The PDK used here is ASAP7 with modified .lib files: the timing, capacitance and power values were changed, while the .lef, .gds and wire RC files are unchanged. All results below are for the modified .lib, and differ from what the original PDK gives.

`src/rtl/mem_slice.sv`:
```
// rtl/mem_slice.sv - MEM pipeline stage: data-memory req/ack access, flag register, registered writeback.
// Optional EX forwarding outputs are built when MEM_FWD_EN is defined.
module mem_slice #(
   parameter int DW = 16,
   parameter int AW = 16,
   parameter int RW = 4
) (
   input  logic          clk,
   input  logic          rst,
   input  logic          in_valid,
   output logic          in_ready,
   input  logic          WB_in,
   input  logic [2:0]    M_in,
   input  logic [DW-1:0] result,
   input  logic [DW-1:0] store_data,
   input  logic [RW-1:0] rd,
   input  logic [2:0]    flags_in,
   output logic          mem_req,
   output logic          mem_we,
   output logic [AW-1:0] mem_addr,
   output logic [DW-1:0] mem_wdata,
   input  logic          mem_ack,
   input  logic [DW-1:0] mem_rdata,
   output logic [2:0]    flags,
   output logic          wb_valid,
   output logic          wb_we,
   output logic [RW-1:0] wb_rd,
`ifdef MEM_FWD_EN
   output logic          fwd_valid,
   output logic [RW-1:0] fwd_rd,
   output logic [DW-1:0] fwd_data,
   output logic          fwd_pending,
`endif
   output logic [DW-1:0] wb_data
);

   typedef enum logic {IDLE, ACCESS} state_t;

   state_t        state_q, state_d;
   logic          mem_req_q, mem_req_d;
   logic          mem_we_q, mem_we_d;
   logic [AW-1:0] mem_addr_q, mem_addr_d;
   logic [DW-1:0] mem_wdata_q, mem_wdata_d;
   logic [2:0]    flags_q, flags_d;
   logic          wb_valid_q, wb_valid_d;
   logic          wb_we_q, wb_we_d;
   logic [RW-1:0] wb_rd_q, wb_rd_d;
   logic [DW-1:0] wb_data_q, wb_data_d;
   // Writeback fields of the outstanding memory op, applied at retire.
   logic          pend_we_q, pend_we_d;
   logic [RW-1:0] pend_rd_q, pend_rd_d;

   logic          reg_we_c;

   always_comb begin
      state_d     = state_q;
      mem_req_d   = mem_req_q;
      mem_we_d    = mem_we_q;
      mem_addr_d  = mem_addr_q;
      mem_wdata_d = mem_wdata_q;
      flags_d     = flags_q;
      wb_valid_d  = 1'b0;
      wb_we_d     = wb_we_q;
      wb_rd_d     = wb_rd_q;
      wb_data_d   = wb_data_q;
      pend_we_d   = pend_we_q;
      pend_rd_d   = pend_rd_q;
      reg_we_c    = WB_in && !M_in[1] && (rd != '0);

      case (state_q)
         IDLE: begin
            if (in_valid) begin
               if (M_in[0]) flags_d = flags_in;
               if (M_in[2] || M_in[1]) begin
                  state_d     = ACCESS;
                  mem_req_d   = 1'b1;
                  mem_we_d    = M_in[1];
                  mem_addr_d  = result[AW-1:0];
                  mem_wdata_d = store_data;
                  pend_we_d   = reg_we_c;
                  pend_rd_d   = rd;
               end else begin
                  wb_valid_d = 1'b1;
                  wb_we_d    = reg_we_c;
                  wb_rd_d    = rd;
                  wb_data_d  = result;
               end
            end
         end
         ACCESS: begin
            if (mem_ack) begin
               state_d    = IDLE;
               mem_req_d  = 1'b0;
               wb_valid_d = 1'b1;
               wb_we_d    = pend_we_q;
               wb_rd_d    = pend_rd_q;
               // Stores retire the access address; loads retire the read data.
               wb_data_d  = mem_we_q ? DW'(mem_addr_q) : mem_rdata;
            end
         end
         default: state_d = IDLE;
      endcase
   end

   always_ff @(posedge clk or posedge rst) begin
      if (rst) begin
         state_q     <= IDLE;
         mem_req_q   <= 1'b0;
         mem_we_q    <= 1'b0;
         mem_addr_q  <= '0;
         mem_wdata_q <= '0;
         flags_q     <= '0;
         wb_valid_q  <= 1'b0;
         wb_we_q     <= 1'b0;
         wb_rd_q     <= '0;
         wb_data_q   <= '0;
         pend_we_q   <= 1'b0;
         pend_rd_q   <= '0;
      end else begin
         state_q     <= state_d;
         mem_req_q   <= mem_req_d;
         mem_we_q    <= mem_we_d;
         mem_addr_q  <= mem_addr_d;
         mem_wdata_q <= mem_wdata_d;
         flags_q     <= flags_d;
         wb_valid_q  <= wb_valid_d;
         wb_we_q     <= wb_we_d;
         wb_rd_q     <= wb_rd_d;
         wb_data_q   <= wb_data_d;
         pend_we_q   <= pend_we_d;
         pend_rd_q   <= pend_rd_d;
      end
   end

   assign in_ready  = (state_q == IDLE);
   assign mem_req   = mem_req_q;
   assign mem_we    = mem_we_q;
   assign mem_addr  = mem_addr_q;
   assign mem_wdata = mem_wdata_q;
   assign flags     = flags_q;
   assign wb_valid  = wb_valid_q;
   assign wb_we     = wb_we_q;
   assign wb_rd     = wb_rd_q;
   assign wb_data   = wb_data_q;

`ifdef MEM_FWD_EN
   assign fwd_valid   = wb_valid_q && wb_we_q;
   assign fwd_rd      = wb_rd_q;
   assign fwd_data    = wb_data_q;
   // A load still in flight cannot forward yet; EX must interlock on its rd.
   assign fwd_pending = (state_q == ACCESS) && !mem_we_q && pend_we_q;
`endif

endmodule

```
`config.mk`:
```
export PLATFORM = asap7
export DESIGN_NAME = mem_slice
export DESIGN_NICKNAME = d
export VERILOG_FILES = /design/src/rtl/mem_slice.sv
export SDC_FILE = /design/constraint.sdc
export NUM_CORES = 1
export LEC_CHECK = 0
export BUFFER_PORTS_ARGS = -buffer_cell BUFx2_ASAP7_75t_R
export CAP_MARGIN = 10
export CORE_ASPECT_RATIO = 1.75
export CORE_MARGIN = 3
export CORE_UTILIZATION = 48
export CORNER = TC
export DETAILED_ROUTE_END_ITERATION = 8
export PLACE_DENSITY_LB_ADDON = 0.1
export SLEW_MARGIN = 20
export SYNTH_ARGS = -nofsm -noshare
export SYNTH_HDL_FRONTEND = slang
export SYNTH_SLANG_ARGS = --single-unit
export TC_NLDM_LIB_FILES = /design/modified/asap7sc7p5t_AO_RVT_TT_nldm_211120.lib /design/modified/asap7sc7p5t_INVBUF_RVT_TT_nldm_220122.lib /design/modified/asap7sc7p5t_OA_RVT_TT_nldm_211120.lib /design/modified/asap7sc7p5t_SIMPLE_RVT_TT_nldm_211120.lib /design/modified/asap7sc7p5t_SEQ_RVT_TT_nldm_220123.lib
```
`constraint.sdc`:
```
# times in ps, capacitances in fF
create_clock -name clk -period 270 [get_ports clk]
set_input_delay 54 -clock clk [delete_from_list [all_inputs] [get_ports clk]]
set_output_delay 54 -clock clk [all_outputs]
set_load 2 [all_outputs]
```
`asap7_excerpts/config.mk`:
```
# Some lines of asap7/config.mk
# The design's config.mk overrides what is set with ?=.
export DONT_USE_CELLS          = *x1p*_ASAP7* *xp*_ASAP7*
export DONT_USE_CELLS          += SDF* ICG*
export IO_PLACER_H             ?= M4
export IO_PLACER_V             ?= M5
export PLACE_DENSITY ?= 0.60
export MIN_ROUTING_LAYER       ?= M2
export MIN_CLK_ROUTING_LAYER   ?= M4
export MAX_ROUTING_LAYER       ?= M7
```
`asap7_excerpts/tech.lef`:
```
# Some lines of asap7/lef/asap7_tech_1x_201209.lef
LAYER M1
  TYPE ROUTING ;
  DIRECTION VERTICAL ;
  PITCH 0.036 ;
  WIDTH 0.018 ;
END M1
LAYER M2
  TYPE ROUTING ;
  DIRECTION HORIZONTAL ;
  WIDTH 0.018 ;
  PITCH 0.045 0.036 ;
END M2
LAYER M3
  TYPE ROUTING ;
  DIRECTION VERTICAL ;
  PITCH 0.036 ;
  WIDTH 0.018 ;
END M3
LAYER M4
  TYPE ROUTING ;
  DIRECTION HORIZONTAL ;
  PITCH 0.048 ;
  WIDTH 0.024 ;
END M4
LAYER M5
  TYPE ROUTING ;
  DIRECTION VERTICAL ;
  PITCH 0.048 ;
  WIDTH 0.024 ;
END M5
LAYER M6
  TYPE ROUTING ;
  DIRECTION HORIZONTAL ;
  PITCH 0.064 ;
  WIDTH 0.032 ;
END M6
LAYER M7
  TYPE ROUTING ;
  DIRECTION VERTICAL ;
  PITCH 0.064 ;
  WIDTH 0.032 ;
  TYPE ROUTING ;
  DIRECTION VERTICAL ;
END M7
# Some lines of asap7/lef/asap7sc7p5t_28_R_1x_220121a.lef
SITE asap7sc7p5t
  CLASS CORE ;
  SIZE 0.054 BY 0.270 ;
END asap7sc7p5t
```
`asap7_excerpts/setRC.tcl`:
```
# Some lines of asap7/setRC.tcl
# kohm/um and fF/um, for estimates until the routed wires are extracted.
set_layer_rc -layer M2 -resistance 4.62311E-02 -capacitance 1.84542E-01
set_layer_rc -layer M3 -resistance 3.63251E-02 -capacitance 1.53955E-01
set_layer_rc -layer M4 -resistance 2.03083E-02 -capacitance 1.89434E-01
set_layer_rc -layer M5 -resistance 1.93005E-02 -capacitance 1.71593E-01
set_layer_rc -layer M6 -resistance 1.18619E-02 -capacitance 1.76146E-01
set_layer_rc -layer M7 -resistance 1.25311E-02 -capacitance 1.47030E-01
set_wire_rc -signal -resistance 3.23151E-02 -capacitance 1.73323E-01
set_wire_rc -clock -resistance 5.13971E-02 -capacitance 1.44549E-01
```
`asap7_excerpts/modified/cells.lib`:
```
/* modified .lib: these are not the original PDK's values */
/* An excerpt, not the whole library; the values are the modified ones that the flow read. It holds,
   for a selection of cell families, the type with the most instances after synthesis. Some cells of
   the worst setup path after layout are included. Delay tables are given for some arcs of that
   path, cut to the rows and columns near its slews and loads. Where several tables fit an arc's
   edges, the slowest sets its delay; tables that set no delay on this path are left out. Further
   tables are examples, with their first few index points only. Units and nominal conditions, the
   same in each file, are given once. Everything else is left out. */
/* /design/modified/asap7sc7p5t_AO_RVT_TT_nldm_211120.lib (modified) */
library (asap7sc7p5t_AO_RVT_TT_nldm_211120) {
  delay_model : table_lookup;
  capacitive_load_unit (1,ff);
  leakage_power_unit : "1pW";
  time_unit : "1ps";
  voltage_unit : "1V";
  nom_voltage : 0.7;
  lu_table_template (delay_template_7x7_x1) {
    variable_1 : input_net_transition;
    variable_2 : total_output_net_capacitance;
  }
  power_lut_template (power_template_7x7_x1) {
    variable_1 : input_transition_time;
    variable_2 : total_output_net_capacitance;
  }
  cell (AO31x2_ASAP7_75t_R) {
    area : 0.23328;
    leakage_power () {
      value : 231.973;
    }
    pin (Y) {
      direction : output;
      function : "(A1 * A2 * A3) + (B)";
      timing () {
        related_pin : "A1";
        timing_sense : positive_unate;
        timing_type : combinational;
        cell_rise (delay_template_7x7_x1) {
          index_1 ("5, 10, 20");
          index_2 ("1.44, 2.88, 5.76");
          values ( \
            "25.9253, 30.5511, 38.566", \
            "27.6222, 32.2386, 40.2532", \
            "31.3992, 36.0105, 44.0142" \
          );
        }
      }
      internal_power () {
        related_pin : "B";
        when : "(!A1 * !A2 * !A3)";
        rise_power (power_template_7x7_x1) {
          index_1 ("5, 10, 20");
          index_2 ("1.44, 2.88");
          values ( \
            "0.187342, 0.19835", \
            "0.175657, 0.185979", \
            "0.162724, 0.169657" \
          );
        }
      }
    }
    pin (A1) {
      direction : input;
      capacitance : 1.4066;
    }
    pin (A2) {
      direction : input;
      capacitance : 1.30929;
    }
    pin (A3) {
      direction : input;
      capacitance : 1.29623;
    }
    pin (B) {
      direction : input;
      capacitance : 1.15795;
    }
  }
}
/* /design/modified/asap7sc7p5t_INVBUF_RVT_TT_nldm_220122.lib (modified) */
library (asap7sc7p5t_INVBUF_RVT_TT_nldm_211120) {
  lu_table_template (delay_template_7x7_x1) {
    variable_1 : input_net_transition;
    variable_2 : total_output_net_capacitance;
  }
  cell (BUFx12f_ASAP7_75t_R) {
    area : 0.26244;
    pin (Y) {
      direction : output;
      function : "A";
      timing () {
        related_pin : "A";
        timing_sense : positive_unate;
        timing_type : combinational;
        cell_fall (delay_template_7x7_x1) {
          index_1 ("20, 40");
          index_2 ("11.52, 23.04");
          values ( \
            "24.7001, 28.7476", \
            "30.9256, 35.085" \
          );
        }
      }
    }
    pin (A) {
      direction : input;
      capacitance : 2.20231;
    }
  }
  cell (BUFx3_ASAP7_75t_R) {
    area : 0.08748;
    leakage_power () {
      value : 225.1;
    }
    pin (Y) {
      direction : output;
      function : "A";
      timing () {
        related_pin : "A";
        timing_sense : positive_unate;
        timing_type : combinational;
        cell_fall (delay_template_7x7_x1) {
          index_1 ("40, 80");
          index_2 ("2.88, 5.76");
          values ( \
            "31.4743, 35.4504", \
            "40.4868, 44.6949" \
          );
        }
      }
    }
    pin (A) {
      direction : input;
      capacitance : 0.591815;
    }
  }
  cell (INVx1_ASAP7_75t_R) {
    area : 0.04374;
    leakage_power () {
      value : 67.018;
    }
    pin (Y) {
      direction : output;
      function : "!A";
      timing () {
        related_pin : "A";
        timing_sense : negative_unate;
        timing_type : combinational;
        cell_rise (delay_template_7x7_x1) {
          index_1 ("5, 10");
          index_2 ("0.72, 1.44");
          values ( \
            "5.87108, 8.36506", \
            "7.39446, 9.87351" \
          );
        }
      }
    }
    pin (A) {
      direction : input;
      capacitance : 0.632327;
    }
  }
}
/* /design/modified/asap7sc7p5t_OA_RVT_TT_nldm_211120.lib (modified) */
library (asap7sc7p5t_OA_RVT_TT_nldm_211120) {
  lu_table_template (delay_template_7x7_x1) {
    variable_1 : input_net_transition;
    variable_2 : total_output_net_capacitance;
  }
  power_lut_template (power_template_7x7_x1) {
    variable_1 : input_transition_time;
    variable_2 : total_output_net_capacitance;
  }
  cell (OA211x2_ASAP7_75t_R) {
    area : 0.11664;
    pin (Y) {
      direction : output;
      function : "(A1 * B * C) + (A2 * B * C)";
      timing () {
        related_pin : "C";
        timing_sense : positive_unate;
        timing_type : combinational;
        when : "(A1 * A2 * B)";
        cell_fall (delay_template_7x7_x1) {
          index_1 ("10, 20");
          index_2 ("1.44, 2.88, 5.76, 11.52");
          values ( \
            "45.6045, 50.4172, 58.0165, 70.6165", \
            "49.6827, 54.4902, 62.0542, 74.7768" \
          );
        }
      }
    }
    pin (A1) {
      direction : input;
      capacitance : 0.512497;
    }
    pin (A2) {
      direction : input;
      capacitance : 0.542753;
    }
    pin (B) {
      direction : input;
      capacitance : 0.413503;
    }
    pin (C) {
      direction : input;
      capacitance : 0.424677;
    }
  }
  cell (OA21x2_ASAP7_75t_R) {
    area : 0.10206;
    leakage_power () {
      value : 248.951;
    }
    pin (Y) {
      direction : output;
      function : "(A1 * B) + (A2 * B)";
      timing () {
        related_pin : "B";
        timing_sense : positive_unate;
        timing_type : combinational;
        when : "(A1 * !A2)";
        cell_fall (delay_template_7x7_x1) {
          index_1 ("10, 20");
          index_2 ("1.44, 2.88");
          values ( \
            "22.0779, 25.6001", \
            "26.3228, 29.845" \
          );
        }
      }
      internal_power () {
        related_pin : "B";
        when : "(!A1 * A2)";
        rise_power (power_template_7x7_x1) {
          index_1 ("5, 10");
          index_2 ("1.44, 2.88, 5.76");
          values ( \
            "0.229987, 0.241101, 0.252377", \
            "0.225084, 0.235863, 0.247427" \
          );
        }
      }
    }
    pin (A1) {
      direction : input;
      capacitance : 0.582418;
    }
    pin (A2) {
      direction : input;
      capacitance : 0.614136;
    }
    pin (B) {
      direction : input;
      capacitance : 0.601287;
    }
  }
}
/* /design/modified/asap7sc7p5t_SIMPLE_RVT_TT_nldm_211120.lib (modified) */
library (asap7sc7p5t_SIMPLE_RVT_TT_nldm_211120) {
  lu_table_template (delay_template_7x7_x1) {
    variable_1 : input_net_transition;
    variable_2 : total_output_net_capacitance;
  }
  cell (AND2x2_ASAP7_75t_R) {
    area : 0.08748;
    leakage_power () {
      value : 146.79;
    }
    pin (Y) {
      direction : output;
      function : "(A * B)";
      timing () {
        related_pin : "A";
        timing_sense : positive_unate;
        timing_type : combinational;
        cell_rise (delay_template_7x7_x1) {
          index_1 ("5, 10");
          index_2 ("1.44, 2.88, 5.76");
          values ( \
            "16.8746, 19.9862, 25.3924", \
            "17.9264, 21.0287, 26.4557" \
          );
        }
      }
    }
    pin (A) {
      direction : input;
      capacitance : 0.579991;
    }
    pin (B) {
      direction : input;
      capacitance : 0.631586;
    }
  }
  cell (NAND2x1_ASAP7_75t_R) {
    area : 0.08748;
    leakage_power () {
      value : 71.1637;
    }
    pin (Y) {
      direction : output;
      function : "(!A) + (!B)";
      timing () {
        related_pin : "A";
        timing_sense : negative_unate;
        timing_type : combinational;
        cell_rise (delay_template_7x7_x1) {
          index_1 ("5, 10, 20");
          index_2 ("0.72, 1.44");
          values ( \
            "8.71676, 11.2067", \
            "10.1577, 12.7294", \
            "13.2306, 15.7538" \
          );
        }
      }
    }
    pin (A) {
      direction : input;
      capacitance : 0.861459;
    }
    pin (B) {
      direction : input;
      capacitance : 0.861588;
    }
  }
  cell (NOR2x1_ASAP7_75t_R) {
    area : 0.08748;
    leakage_power () {
      value : 86.9866;
    }
    pin (Y) {
      direction : output;
      function : "(!A * !B)";
      timing () {
        related_pin : "A";
        timing_sense : negative_unate;
        timing_type : combinational;
        cell_rise (delay_template_7x7_x1) {
          index_1 ("5, 10");
          index_2 ("0.72, 1.44, 2.88");
          values ( \
            "12.2499, 15.953, 23.2483", \
            "14.2345, 17.9669, 25.3" \
          );
        }
      }
    }
    pin (A) {
      direction : input;
      capacitance : 0.851156;
    }
    pin (B) {
      direction : input;
      capacitance : 0.864603;
    }
  }
  cell (OR2x2_ASAP7_75t_R) {
    area : 0.08748;
    leakage_power () {
      value : 157.695;
    }
    pin (Y) {
      direction : output;
      function : "(A) + (B)";
      timing () {
        related_pin : "B";
        timing_sense : positive_unate;
        timing_type : combinational;
        cell_fall (delay_template_7x7_x1) {
          index_1 ("10, 20, 40");
          index_2 ("1.44, 2.88, 5.76");
          values ( \
            "27.7135, 31.6509, 38.1994", \
            "31.42, 35.358, 41.9121", \
            "38.256, 42.2532, 48.8406" \
          );
        }
      }
    }
    pin (A) {
      direction : input;
      capacitance : 0.486448;
    }
    pin (B) {
      direction : input;
      capacitance : 0.499933;
    }
  }
  cell (TIEHIx1_ASAP7_75t_R) {
    area : 0.04374;
    leakage_power () {
      value : 1.35909;
    }
    pin (H) {
      direction : output;
      function : "1";
    }
  }
}
/* /design/modified/asap7sc7p5t_SEQ_RVT_TT_nldm_220123.lib (modified) */
library (asap7sc7p5t_SEQ_RVT_TT_nldm_220123) {
  lu_table_template (delay_template_7x7) {
    variable_1 : input_net_transition;
    variable_2 : total_output_net_capacitance;
  }
  power_lut_template (passive_power_template_7x1) {
    variable_1 : input_transition_time;
  }
  cell (DFFASRHQNx1_ASAP7_75t_R) {
    area : 0.37908;
    leakage_power () {
      value : 204.874;
    }
    pin (QN) {
      direction : output;
      function : "IQN";
      timing () {
        related_pin : "CLK";
        timing_sense : non_unate;
        timing_type : rising_edge;
        cell_fall (delay_template_7x7) {
          index_1 ("20, 40, 80");
          index_2 ("1.44, 2.88");
          values ( \
            "96.7219, 110.628", \
            "105.389, 119.3", \
            "117.963, 131.878" \
          );
        }
      }
    }
    pin (CLK) {
      direction : input;
      capacitance : 0.41198;
      internal_power () {
        when : "(!D * !RESETN * !SETN * !QN)";
        rise_power (passive_power_template_7x1) {
          index_1 ("5, 10");
          values ( \
            "0.341778, 0.338058" \
          );
        }
      }
    }
    pin (D) {
      direction : input;
      capacitance : 0.499894;
    }
    pin (RESETN) {
      direction : input;
      capacitance : 0.658413;
    }
    pin (SETN) {
      direction : input;
      capacitance : 0.960711;
    }
    ff (IQN,IQNN) {
      clear : "!SETN";
      clocked_on : "CLK";
      next_state : "!D";
      preset : "!RESETN";
    }
  }
}
```
# results with the modified .lib
# Use of the excerpt's cells after synthesis
[synth_cells_by_type] lib_cell="INVx1" n=73 total_area_um2=3.193
[synth_cells_by_type] lib_cell="DFFASRHQNx1" n=65 total_area_um2=24.640
[synth_cells_by_type] lib_cell="OR2x2" n=42 total_area_um2=3.674
[synth_cells_by_type] lib_cell="OA21x2" n=38 total_area_um2=3.878
[synth_cells_by_type] lib_cell="NAND2x1" n=21 total_area_um2=1.837
[synth_cells_by_type] lib_cell="AO31x2" n=20 total_area_um2=4.666
[synth_cells_by_type] lib_cell="AND2x2" n=17 total_area_um2=1.487
[synth_cells_by_type] lib_cell="NOR2x1" n=17 total_area_um2=1.487
[synth_cells_by_type] lib_cell="BUFx3" n=10 total_area_um2=0.875
[synth_cells_by_type] lib_cell="BUFx12f" n=2 total_area_um2=0.525
[synth_cells_by_type] lib_cell="OA211x2" n=1 total_area_um2=0.117
[synth_cells_by_type] lib_cell="TIEHIx1" n=1 total_area_um2=0.044
[synth_cells_by_type] lib_cell="types not in the excerpt (18)" n=69 total_area_um2=9.083
[synth_cells_by_type] lib_cell="all cells" n=376 total_area_um2=55.506

# Slew, load and delay along the final worst setup path
# With extracted wires. A load is pins plus wire; the timer also models wire resistance, so a delay can differ from the table's value at that load.
[layout_launch] kind="register to register" launch_clock_arrival_ps=62.4
[layout_path_arcs] lib_cell="DFFASRHQNx1" arc="CLK to QN" edges="rise to fall" input_wire_delay_ps=0.0 in_slew_ps=20.6 load_cap_fF=1.55 cell_delay_ps=98.0 t_out_ps=160.4
[layout_path_arcs] lib_cell="BUFx3" arc="A to Y" edges="fall to fall" input_wire_delay_ps=0.1 in_slew_ps=43.5 load_cap_fF=4.20 cell_delay_ps=33.9 t_out_ps=194.3
[layout_path_arcs] lib_cell="OA211x2" arc="C to Y" edges="fall to fall" input_wire_delay_ps=0.5 in_slew_ps=16.3 load_cap_fF=4.60 cell_delay_ps=57.4 t_out_ps=252.2
[layout_path_arcs] lib_cell="BUFx12f" arc="A to Y" edges="fall to fall" input_wire_delay_ps=0.3 in_slew_ps=32.0 load_cap_fF=17.05 cell_delay_ps=27.1 t_out_ps=279.6
[layout_path_arcs] lib_cell="OR2x2" arc="B to Y" edges="fall to fall" input_wire_delay_ps=9.1 in_slew_ps=33.7 load_cap_fF=0.66 cell_delay_ps=34.0 t_out_ps=322.6
[layout_path_arcs] lib_cell="OA21x2" arc="B to Y" edges="fall to fall" input_wire_delay_ps=0.0 in_slew_ps=10.4 load_cap_fF=0.66 cell_delay_ps=20.3 t_out_ps=343.0
[layout_capture] t_arrival_ps=343.1 required_time_ps=325.3 path_slack_ps=-17.8

# results with the modified .lib
==> results.ini <==
[detailed_routing]
viasPerCell=5.869
wirelength_m2_um=444
drt-pass1-iter-count=4
drc=0
dr_wl_m3_um=637
ant_nets=0
wl_per_cell_um=2.076
routed-wl-m4_um=227
vias=4085
drtIter0Drc=41
drt-total-wl_mm=1.445

[worst_setup_path]
crit_required_ps=325
crit_path_max_incr_delay_ps=98
cpMaxStageDelayCell=DFFASRHQNx1
critPathLaunchType=register
end_kind=register
path_max_fanout=23
crit_chain=BUFx3, OA211x2, BUFx12f, OR2x2, OA21x2
critical_path_arrival_ps=343
critPathKind=reg -> reg

[synthesis]
synth_cells=376
ys_top_cells_by_area=DFFASRHQNx1 (44%), AO31x2 (8.4%), AOI221x1 (7.4%)
synth_seq_cells=65
yosysTopAreaCell=DFFASRHQNx1
synth.top_cell.area_share=0.4439
seq_area_frac_synth=0.4439
avgSynthCellArea_um2=0.1476
synth_cell_types=30
synthesis.area_um2=55.51
yosysWarningCount=1

[clock_tree]
clock-sinks=65
insertion_delay_ps=63
htreeDepth=3
cts_made_buffers=9
cts_tree=built
clock_path_buffers=2
root_buffer=BUFx4
clkSlewWorstSetupHoldPaths_ps=21

[placement]
dp_worst_setup_slack_ps=-10.87
port_buffers=122
gp_congestion=0.5512
place_hpwl_mm=1.153

[die]
ios=123
die_h_um=20.22
dieArea_um2=285.7
start_util=0.4976
die_w_um=14.13
fp-row-count=51
core_um2=111.5

[global_routing]
grt_max_degree=39
grt_pass1_wl_mm=2.173
grt_pass1_vias=4000
grt_usage=0.06121
grt.overflow.total=0

[timing]
clock_skew_ps=3.253
maxSlewViolCount=0
hold_violations=0
rsz0062_at_grt=yes
period_needed_ps=287.8
max_freq_mhz=3475
setup_violations=56
tightest_slew_ps=95.91
setup_slack_ps=-17.77
min_period_over_period=1.066
tns_ps=-533.5
slew_headroom=0.7003

[power]
p_sw_w=0.0003881
comb_power_share=0.444
ir_drop_mv=4.238
p_int_w=0.0009799
p_leak_nw=51.77
clkPwrFrac=0.184
power_density_nw_per_um2=18260
p_seq_frac=0.372
swShare=0.2837

[cells_and_area]
area_growth_pct=35.01
fin_nets=652
antennaDiodeCount=0
fill_cells=661
drive_gt1_frac=0.5303

[run]
drv_cap=0

[min_path]
holdCritPathClass=in -> async

[status]
violations=negative setup slack
run_status=complete, but fails checks

==> sequential cells by signal (all words and copies together) (netlist names) <==
name       flops
mem_wdata     16
wb_we          1
flags          3
mem_req        1
wb_data       16
mem_we         1
pend_we_q      1
wb_rd          4
mem_addr      16
wb_valid       1
pend_rd_q      4
state_q        1
==> worst paths after layout <==
path	start	endpoint	slack (ps)	depth (start not counted)
worst max-delay path	state_q	mem_addr[0]	-18	5
worst min-delay path	rst	mem_wdata[13]	3	3
worst max register to register	state_q	mem_addr[0]	-18	5
worst min register to register	pend_rd_q[3]	pend_rd_q[3]	92	1
max in group asynchronous	rst	mem_addr[10]	170	4
min in group clk	mem_ack	state_q	5	2
==> cells in the final DEF, fill, tap and decap left out, drive strengths merged, types with 3 or more instances in the layout <==
cell and n:
NAND2 21, TIEHI 65, AO31 20, OA21 38, BUF 180, AO21 3, OR3 16, INV 76
DFFASRHQN 65, NOR2 18, AND2 18, OR2 42, AOI221 20
==> power by group through the flow <==
stage	registers [W]	clock network [W]	logic, W
after floorplan	0.000514	0	0.000417
after global placement	0.000519	0	0.000578
after detailed placement	0.000520	0	0.000582
after CTS	0.000511	0.000252	0.000603
after global routing	0.000514	0.000264	0.000638
final	0.000509	0.000251	0.000607
==> critical path: cells and delay by family, from the launching register on <==
family	cells	cell delay (ps)
DFF	1	98
AOI/OAI and AO/OA	2	78
buffers and inverters	2	61
and+or+nand+nor	1	34
==> Yosys cell counts (all sizes together) <==
| library cell | instances |
|---|---|
| AND2 | 18 |
| AND4 | 2 |
| AO21 | 3 |
| AO221 | 1 |
| AO31 | 20 |
| AOI21 | 2 |
| AOI22 | 1 |
| AOI221 | 20 |
| BUF | 28 |
| DFFASRHQN | 65 |
| INV | 74 |
| NAND2 | 21 |
| NAND3 | 1 |
| NOR2 | 18 |
| OA21 | 38 |
| OA211 | 1 |
| OA31 | 1 |
| OAI21 | 2 |
| OR2 | 42 |
| OR3 | 16 |
| OR4 | 1 |
| TIEHI | 1 |
==> per-layer routing <==
| layer | vias up | global-route usage |
|---|---|---|
| M2 | 2185 | 0.1073 |
| M5 | 2 | 0.03806 |
| M3 | 252 | 0.1115 |
| M7 | - | 0 |
| M6 | 0 | 0 |
| M1 | 1566 | - |
| M4 | 80 | 0.04761 |
==> timing repair <==
action / 4_1_cts / 5_1_grt
resized for setup: 15 / 5
endpoints found under the hold margin: 27 / 0
endpoints found under the setup margin: 59 / 65
pin swaps: 4 / 9
hold buffers: 1 / 0
cloned: 2 / 0
setup buffers: 5 / 5
==> area by class of cell <==
| class | count | area (um^2) | share of cell area |
|---|---|---|---|
| Multi-Input combinational cell | 208 | 25.18 | 0.3360 |
| Sequential cell | 65 | 24.64 | 0.3288 |
| Timing Repair Buffer | 166 | 14.26 | 0.1903 |
| Inverter | 74 | 3.324 | 0.04436 |
| Tap cell | 102 | 2.974 | 0.03969 |
| Tie cell | 65 | 2.843 | 0.03794 |
| Clock buffer | 14 | 1.589 | 0.02121 |
| Clock inverter | 2 | 0.1312 | 0.001751 |
==> logic make-up (layout without fill, tap and decap cells) <==
kind of cell / count (synthesis) / count (layout) / share of synthesized area
other: 1 / 65 / 0.0007880
DFF: 65 / 65 / 0.4439
and+or+nand+nor: 119 / 119 / 0.1918
buffers and inverters: 102 / 256 / 0.1114
AOI/OAI and AO/OA: 89 / 89 / 0.2522
==> through the flow <==
stage | utilization | cells | hold slack, ps | power [W] | instance area [um^2]
floorplan | - | 440 | 61.47 | 0.0009305 | 59.49
detailed placement | 0.6387 | 667 | 60.93 | 0.001102 | 71.24
global route | 0.6719 | 696 | 1.293 | 0.001415 | 74.94
CTS | 0.6654 | 691 | 3.448 | 0.001367 | 74.21
global placement | 0.6387 | 667 | 60.56 | 0.001097 | 71.24
finish | 0.6719 | 696 | 3.442 | 0.001368 | 74.94
Note: power is estimated with default switching activity, not from simulation.
